File: src/rtl/regfile_acc.sv
// regfile_acc: operand/writeback stage for the WF8 8-bit datapath.
// Holds the accumulator and x0..x6, muxes the ALU a/b operands and keeps a
// one-deep pending writeback that is forwarded to reads and committed on the
// following edge.
// Optional feature: define WF8_ZFLAG_EN to add the accumulator zero flag
// (port zflag); without it the port and its register do not exist.
module regfile_acc #(
  parameter int BIT_COUNT = 8,
  parameter int REG_COUNT = 7
) (
  input  logic                 clk,
  input  logic                 rst,
  input  logic                 op_valid,
  output logic                 op_ready,
  input  logic                 hold,
  input  logic                 a_sel,
  input  logic [BIT_COUNT-1:0] pc_in,
  input  logic [2:0]           b_sel,
  input  logic [3:0]           imm_in,
  output logic [BIT_COUNT-1:0] a_out,
  output logic [BIT_COUNT-1:0] b_out,
  input  logic [BIT_COUNT-1:0] alu_c,
  input  logic                 wb_en,
  input  logic [2:0]           wb_dest,
  output logic [BIT_COUNT-1:0] acc_out
`ifdef WF8_ZFLAG_EN
  ,
  output logic                 zflag
`endif
);

  // Architectural state
  logic [BIT_COUNT-1:0] r_acc;
  logic [BIT_COUNT-1:0] r_xreg [REG_COUNT];

  // One-deep writeback register
  logic                 r_pend_valid;
  logic [2:0]           r_pend_dest;
  logic [BIT_COUNT-1:0] r_pend_data;

  logic                 w_fire;
  logic                 w_capture;
  logic                 w_acc_commit;
  logic [REG_COUNT-1:0] w_x_commit;
  logic                 w_fwd_a;
  logic                 w_fwd_b;
  logic [BIT_COUNT-1:0] w_b_reg;

  // Reset gates readiness so an operation presented during reset is dropped.
  assign op_ready  = ~hold & ~rst;
  assign w_fire    = op_valid & op_ready;
  assign w_capture = w_fire & wb_en;

  // Destination index 7 is the accumulator; 0..6 select xN.
  assign w_acc_commit = r_pend_valid && (r_pend_dest == 3'd7);

  // Per-register commit strobes decoded from the pending destination.
  generate
    for (genvar gi = 0; gi < REG_COUNT; gi++) begin : g_commit_en
      assign w_x_commit[gi] = r_pend_valid && (r_pend_dest == 3'(gi));
    end
  endgenerate

  // Array read for the b operand (index 7 is never a register here).
  always_comb begin
    w_b_reg = '0;
    for (int i = 0; i < REG_COUNT; i++) begin
      if (b_sel == 3'(i)) begin
        w_b_reg = r_xreg[i];
      end
    end
  end

  // Operand muxes with forwarding from the pending writeback.
  always_comb begin
    w_fwd_a = r_pend_valid && (r_pend_dest == 3'd7) && !a_sel;
    w_fwd_b = r_pend_valid && (r_pend_dest == b_sel) && (b_sel != 3'd7);
    if (a_sel) begin
      a_out = pc_in;
    end else if (w_fwd_a) begin
      a_out = r_pend_data;
    end else begin
      a_out = r_acc;
    end
    if (b_sel == 3'd7) begin
      b_out = {{(BIT_COUNT-4){1'b0}}, imm_in};
    end else if (w_fwd_b) begin
      b_out = r_pend_data;
    end else begin
      b_out = w_b_reg;
    end
  end

  // Capture the ALU result on a writing fire; otherwise the slot empties.
  always_ff @(posedge clk) begin
    if (rst) begin
      r_pend_valid <= 1'b0;
      r_pend_dest  <= 3'd0;
      r_pend_data  <= '0;
    end else begin
      r_pend_valid <= w_capture;
      if (w_capture) begin
        r_pend_dest <= wb_dest;
        r_pend_data <= alu_c;
      end
    end
  end

  // Commit the pending value into the accumulator (independent of hold).
  always_ff @(posedge clk) begin
    if (rst) begin
      r_acc <= '0;
    end else if (w_acc_commit) begin
      r_acc <= r_pend_data;
    end
  end

  // Commit the pending value into the general register it targets.
  always_ff @(posedge clk) begin
    if (rst) begin
      for (int i = 0; i < REG_COUNT; i++) begin
        r_xreg[i] <= '0;
      end
    end else begin
      for (int i = 0; i < REG_COUNT; i++) begin
        if (w_x_commit[i]) begin
          r_xreg[i] <= r_pend_data;
        end
      end
    end
  end

  assign acc_out = r_acc;

`ifdef WF8_ZFLAG_EN
  logic r_zflag;

  // Zero flag tracks only accumulator commits.
  always_ff @(posedge clk) begin
    if (rst) begin
      r_zflag <= 1'b0;
    end else if (w_acc_commit) begin
      r_zflag <= (r_pend_data == '0);
    end
  end

  assign zflag = r_zflag;
`endif

endmodule

File: config.mk
export PLATFORM = asap7
export DESIGN_NAME = regfile_acc
export DESIGN_NICKNAME = d
export VERILOG_FILES = /design/src/rtl/regfile_acc.sv
export SDC_FILE = /design/constraint.sdc
export NUM_CORES = 1
export LEC_CHECK = 0
export ABC_AREA = 1
export BUFFER_PORTS_ARGS = -buffer_cell BUFx2_ASAP7_75t_R
export CORE_MARGIN = 1.2
export CORE_UTILIZATION = 50
export CORNER = BC
export DETAILED_ROUTE_END_ITERATION = 10
export PLACE_DENSITY = 0.81
export SKIP_LAST_GASP = 1
export SYNTH_ARGS = -nofsm -noshare
export SYNTH_HDL_FRONTEND = slang
export SYNTH_SLANG_ARGS = --single-unit
File: constraint.sdc
# times in ps, capacitances in fF
create_clock -name clk -period 620 [get_ports clk]
set_input_delay 124 -clock clk [delete_from_list [all_inputs] [get_ports clk]]
set_output_delay 124 -clock clk [all_outputs]
set_load 2 [all_outputs]
==> results of run 1 <==
[flip-flops by register name, indices dropped and copies added, names as in the netlist]
name,cells
acc_out,8
r_pend_data,8
r_pend_dest,3
r_pend_valid,1
r_xreg,56
[power by group]
part	total, mW	leakage [nW]	internal [mW]	switching (mW)
clock	0.136	1.53	0.0714	0.0643
sequential	0.188	12.5	0.185	0.00345
combinational	0.0302	20.5	0.0105	0.0197
total	0.354	34.5	0.267	0.0875
[Yosys cell counts (2+ instances only)]
library cell / number
BUFx3: 6
BUFx2: 15
OAI22x1: 66
NOR2x1: 38
NOR3x1: 8
OA21x2: 9
NAND3x1: 13
NAND2x1: 10
NOR2x2: 5
INVx2: 3
AND3x1: 17
AND2x2: 12
AOI21x1: 9
OR4x1: 4
DFFHQNx1: 76
BUFx6f: 4
AO21x1: 32
XOR2x2: 2
INVx1: 42
OAI21x1: 4
NAND2x2: 11
OR5x1: 2
[cell type report]
type,instances,share of cell area
clock buffer,15,0.0298
clock inverter,1,0.00119
inverter,46,0.0340
multi-input combinational,245,0.470
sequential,76,0.362
tap,76,0.0362
timing repair buffer,56,0.0667
[stage by stage]
step / cell area [sq um] / power [mW] / utilization
2_1_floorplan: 55.5 / 0.220 / -
3_3_place_gp: 59.4 / 0.226 / 0.552
3_5_place_dp: 59.4 / 0.226 / 0.552
4_1_cts: 61.3 / 0.354 / 0.570
5_1_grt: 61.3 / 0.361 / 0.570
6_report: 61.3 / 0.354 / 0.570
[layer usage]
metal,vias to the layer above,share of wire,track usage
M1,1431,-,-
M5,0,0.022,0.0188
M2,2015,0.40,0.184
M4,34,0.12,0.0441
M6,0,0,0
M3,209,0.47,0.155
M7,-,0,0
[final timing paths]
path,startpoint,endpoint,depth (start not counted)
min,r_xreg[0][6],r_xreg[0][6],1
min reg2reg,r_xreg[0][6],r_xreg[0][6],1
max reg2reg,r_pend_valid,r_xreg[1][7],5
max,b_sel[2],b_out[6],8
[cell families after synthesis]
group	Yosys count	synth area share
compound gates	121	0.270
simple gates	121	0.241
xor+xnor	3	0.00867
flops	76	0.399
buf+inv	73	0.0812
[critical path: cells and delay by family]
family / cells / cell delay, ps
AO/OA/AOI/OAI: 2 / 23
buffers and inverters: 4 / 93
AND/OR/NAND/NOR: 2 / 39
==> impl_summary.txt, run 1 <==
----------------------------------------------------
[Logic synthesis]
  Sequential share of the synthesized area ... 0.399
  Post-synth ARST share ... 0
  Avg Inst Size Synth ... roughly 0.14 sq um
  Yosys top cell area share ... 0.399
  Distinct cells, synth ... 28
  Nets in the synthesized netlist ... 426
  Largest area contributor in the synthesized netlist ... DFFHQNx1
  Flop and latch count out of synthesis ... 76
  Main flop type after synthesis ... DFFHQNx1
  Warning count from the yosys run ... 1
  Post-Syn Area ... 55.5 sq um
  Gate count of the mapped netlist ... ~390
  Ranking of synthesized cells by area ... DFFHQNx1, OAI22x1, NOR2x1, AO21x1, NAND3x1

[Floorplanning]
  Die outline height ... between 10 and 15 um
  Rows ... 38
  Floorplan Core Area ... around 110 sq um
  Initial core utilization ... 0.516
  X dimension of the die ... roughly 13 um
  Overall die area ... between 150 and 200 sq um
  Ports placed on the boundary ... 57

[Timing]
  Least setup slack across all paths after layout ... around 210 ps
  Total negative setup slack ... 0 ps
  Final clock skew ... 3.47 ps
  Crit share post-route ... 0.658
  Worst Hold Slack ... approximately 35 ps
  Unrepaired setup endpoints after global routing ... no
  Max Slew Vio Count ... 0
  Clock period minus final worst setup slack ... slightly above 400 ps
  Final setup fails ... 0
  Final Hold Viols ... 0
  Highest clock rate ... approximately 2500 MHz
  Slew HR ... 0.754
  Transition time at the pin with the least slew margin ... slightly below 80 ps

[Min path]
  HP Class ... register to register

[Flow run]
  Maximum capacitance violations ... 0

[Clock tree]
  Post-CTS setup buffer count ... 0
  Post-CTS Hold Buffers ... 0
  Sink Count ... 76
  Post_cts resized ... 0
  Clock-pin slew on the worst setup and hold paths ... around 26 ps
  H-Tree Level Count ... 3
  Cts bufs inserted ... 9
  Worst-skew pair later-pin latency ... approximately 47 ps
  CTS tree ... done
  Number of buffers on the longest clock path ... 2
  Clock tree root buffer cell ... BUFx2

[Routing]
  Detailed Route WL ... about 1100 um
  Per-cell routed wire length ... around 2.1 um
  Wire length on M3 ... 503 um
  Via Count ... roughly 3700
  Count of TritonRoute iterations in the first routing pass ... 4
  First-iteration detailed-routing DRC count ... roughly 40
  Sum of routed wire segments on M2 ... roughly 430 um
  Number of antenna-violating nets in the routed design ... 0
  DRC violations left ... 0
  M4 Routed Length ... between 100 and 150 um
  Via density per instance ... around 7.2

[Power]
  Leakage power total ... ~35 nW
  Worst IR drop on VDD ... 2.47 mV
  Total power divided by cell area ... 5790 nW/um^2

[Setup path]
  R2R setup slack ... 421 ps
  Most frequent CP cell ... BUFx2
  Crit path required time ... slightly below 500 ps
  Worst Path Arrival ... around 280 ps
  Capturing element type of the critical path ... output port
  CP cell instances ... BUFx2 > INVx2 > AND3x1 > INVx1 > OAI22x1 > NOR2x1 > AOI21x1 > BUFx2
  Crit start category ... input pin
  Worst path max stage delay ... 36 ps
  Standard cell with the maximum stage delay on the critical path ... INVx2
  Crit Path Class ... input pin to output port
  Maximum fanout along the worst path ... 13

[Finish]
  Final #Nets ... between 400 and 500
  Share of layout cells above drive strength 1 ... 0.269
  Layout overhead on the synthesized area ... 10.4%
  Filler cell count ... between 500 and 600
  Combined flip-flop and latch cell area ... between 20 and 25 sq um
  Final Instance Count excl. Fillers ... around 520
  Number of antenna diodes ... 0
  Total area of multi-input combinational cells ... 28.8 sq um
  Highest-count cells in the layout ignoring fill and taps ... DFFHQNx1, OAI22x1, BUFx2
  Commonest non-fill, non-tap cell in the layout ... DFFHQNx1

[Place]
  DP HPWL ... roughly 840 um
  Placement Setup Slack ... around 210 ps
  I/O Buffers ... 56
  Total instance count after detailed placement ... 499
  Routability Congestion ... slightly below 0.6

[Run status]
  Run status ... complete, no violations

[Global routing]
  Remaining global-route overflow ... 0
  Total routing resource utilization after global routing ... 0.0817
  Number of global-route vias before repair ... ~3500
  First-pass GRT wire length ... approximately 1700 um
  Pin count of the biggest net entering global routing ... 22

----------------------------------------------------
Power figures use the tool's default switching activity.
==> run 2: changes to the inputs <==
Clock period 620 ps to 413 ps, I/O delays scaled along.
==> run 2 against run 1 <==
- critical endpoint is now b_out[5]
- hold slack about the same
- routed wire length decreased by 0.37%
- largest power group unchanged
- clock power increased by 39%
- design area decreased by 0.31%
- utilization decreased by 0.18 points
- power increased by 46%
- cell count decreased by 0.19%
==> impl_summary.txt, run 2 (same netlist as run 1, synthesis figures left out) <==
----------------------------------------------------
[Floorplanning]
  X dimension of the die ... 12.9 um
  Overall die area ... ~170 sq um
  Rows ... 38
  Floorplan Core Area ... between 100 and 150 sq um
  Ports placed on the boundary ... between 50 and 60
  Die outline height ... between 10 and 15 um
  Initial core utilization ... 0.516

[Clock tree]
  Post-CTS setup buffer count ... 0
  Number of buffers on the longest clock path ... 2
  Sink Count ... 76
  Post_cts resized ... 0
  Worst-skew pair later-pin latency ... around 47 ps
  Post-CTS Hold Buffers ... 0
  Clock tree root buffer cell ... BUFx2
  Cts bufs inserted ... 9
  H-Tree Level Count ... 3
  Clock-pin slew on the worst setup and hold paths ... approximately 26 ps
  CTS tree ... done

[Power]
  Seq pwr share ... 0.547
  Switching part of the total ... 0.255
  Switching power ... 0.132 mW
  Total power divided by cell area ... 8470 nW/um^2
  Combinational cell fraction of total power ... 0.088
  Worst IR drop on VDD ... 3.31 mV
  Clock share of power ... 0.365
  Internal power consumption ... between 0.3 and 0.4 mW
  Leakage power total ... about 34 nW

[Finish]
  Layout overhead on the synthesized area ... 10.1%
  Highest-count cells in the layout ignoring fill and taps ... DFFHQNx1, OAI22x1, BUFx2
  Core utilization of the finished layout ... 0.568
  Number of antenna diodes ... 0
  Share of layout cells above drive strength 1 ... 0.267
  Commonest non-fill, non-tap cell in the layout ... DFFHQNx1
  Filler cell count ... 520
  Most flops, register ... r_xreg
  Final Instance Count excl. Fillers ... between 500 and 600
  Final #Nets ... about 470
  Max FFs per register ... between 50 and 60

[Setup path]
  Capturing element type of the critical path ... output port
  Worst path max stage delay ... approximately 36 ps
  Crit Path Class ... input pin to output port
  Reg-to-Reg Start ... r_pend_dest[2]
  Count of cells along the worst register-to-register path ... 4
  Total stage count of the critical path ... 8
  Most frequent CP cell ... BUFx2
  CP cell instances ... BUFx2 > INVx2 > AND3x1 > INVx1 > OAI22x1 > NOR2x1 > AOI21x1 > BUFx2
  Maximum fanout along the worst path ... 13
  Sum of buffers and inverters on the critical path ... 4
  Cell family with most CP delay ... buffers and inverters
  Standard cell with the maximum stage delay on the critical path ... INVx2
  Crit start category ... input pin
  Crit path required time ... between 300 and 400 ps
  Terminus of the critical flop-to-flop path ... r_xreg[1][6]
  Worst Path Arrival ... 243 ps
  R2R setup slack ... 213 ps

[Routing]
  Detailed Route WL ... ~1100 um
  Via density per instance ... 7.09
  DRC violations left ... 0
  Via Count ... about 3600
  First-iteration detailed-routing DRC count ... 65
  Count of TritonRoute iterations in the first routing pass ... 3
  Number of antenna-violating nets in the routed design ... 0
  Per-cell routed wire length ... 2.10 um

[Place]
  DP HPWL ... around 840 um
  Total instance count after detailed placement ... 499
  I/O Buffers ... 56
  Routability Congestion ... around 0.59

[Min path]
  Start point of the worst hold path ... r_xreg[3][2]
  Hold Path End ... r_xreg[3][2]
  Number of instances on the worst hold path ... 1
  HP Class ... register to register

[Global routing]
  First-pass GRT wire length ... between 1500 and 2000 um
  Pin count of the biggest net entering global routing ... 22
  Remaining global-route overflow ... 0
  Number of global-route vias before repair ... approximately 3400
  Total routing resource utilization after global routing ... 0.0804

[Timing]
  Crit share post-route ... 0.788
  Transition time at the pin with the least slew margin ... about 81 ps
  Max Slew Vio Count ... 0
  Worst Hold Slack ... about 35 ps
  Clock period minus final worst setup slack ... 325 ps
  Total negative setup slack ... 0 ps
  Final Hold Viols ... 0
  Unrepaired setup endpoints after global routing ... no
  Final setup fails ... 0
  Highest clock rate ... 3070 MHz
  Slew HR ... 0.748
  Final clock skew ... between 3 and 4 ps

[Run status]
  Run status ... complete, no violations

[Flow run]
  Maximum capacitance violations ... 0

----------------------------------------------------
==> run 2: changes by cell type in the layout (fill, tap and decap cells not counted), sizes merged <==
cell,delta
BUF,-2
INV,+1
==> run 2: how the worst max path moves through the flow <==
stage                   startpoint       end
global placement          b_sel[2]  b_out[7]
CTS                       b_sel[2]  b_out[4]
floorplan                 b_sel[0]  b_out[0]
global route        r_pend_dest[2]  b_out[7]
detailed placement        b_sel[2]  b_out[4]
finish                    b_sel[2]  b_out[5]
==> run 2: per-layer routing <==
layer	wire length (um)	vias up	part of all wire	global-route usage
M1	-	1430	-	-
M2	430	1979	0.40	0.184
M3	511	207	0.47	0.156
M4	120	26	0.11	0.0388
M5	15	0	0.014	0.0138
M6	0	0	0	0
M7	0	-	0	0
==> run 2: power groups by stage <==
| stage | sequential, mW | clock (mW) | combinational, mW |
|---|---|---|---|
| finish | 0.283 | 0.189 | 0.0453 |
| floorplan | 0.290 | 0 | 0.0406 |
| global route | 0.283 | 0.197 | 0.0471 |
| detailed placement | 0.294 | 0 | 0.0452 |
| CTS | 0.283 | 0.189 | 0.0453 |
| global placement | 0.294 | 0 | 0.0448 |
==> run 2: final cells by class <==
cell class / count / area [sq um] / share of cell area
multi-input cells: 245 / 28.8 / 0.472
clock inverters: 2 / 0.146 / 0.00239
clock buffers: 13 / 1.56 / 0.0255
well taps: 76 / 2.22 / 0.0363
repair buffers: 56 / 4.08 / 0.0669
flip-flops and latches: 76 / 22.2 / 0.363
inverters: 46 / 2.08 / 0.0341
==> run 2: stage by stage <==
stage / total power [mW] / setup slack (ps) / area [sq um]
after CTS: 0.517 / 89.3 / 61.1
after floorplan: 0.331 / 133 / 55.5
after detailed placement: 0.339 / 89.5 / 59.4
after global placement: 0.339 / 91.2 / 59.4
after global routing: 0.528 / 78.9 / 61.1
final: 0.517 / 87.7 / 61.1
==> run 2: worst reg2reg max path, delay by kind of cell, from the launching register on <==
| family | cells | stage delay [ps] |
|---|---|---|
| simple gates | 3 | 113 |
| flops | 1 | 59 |
| compound gates | 1 | 16 |
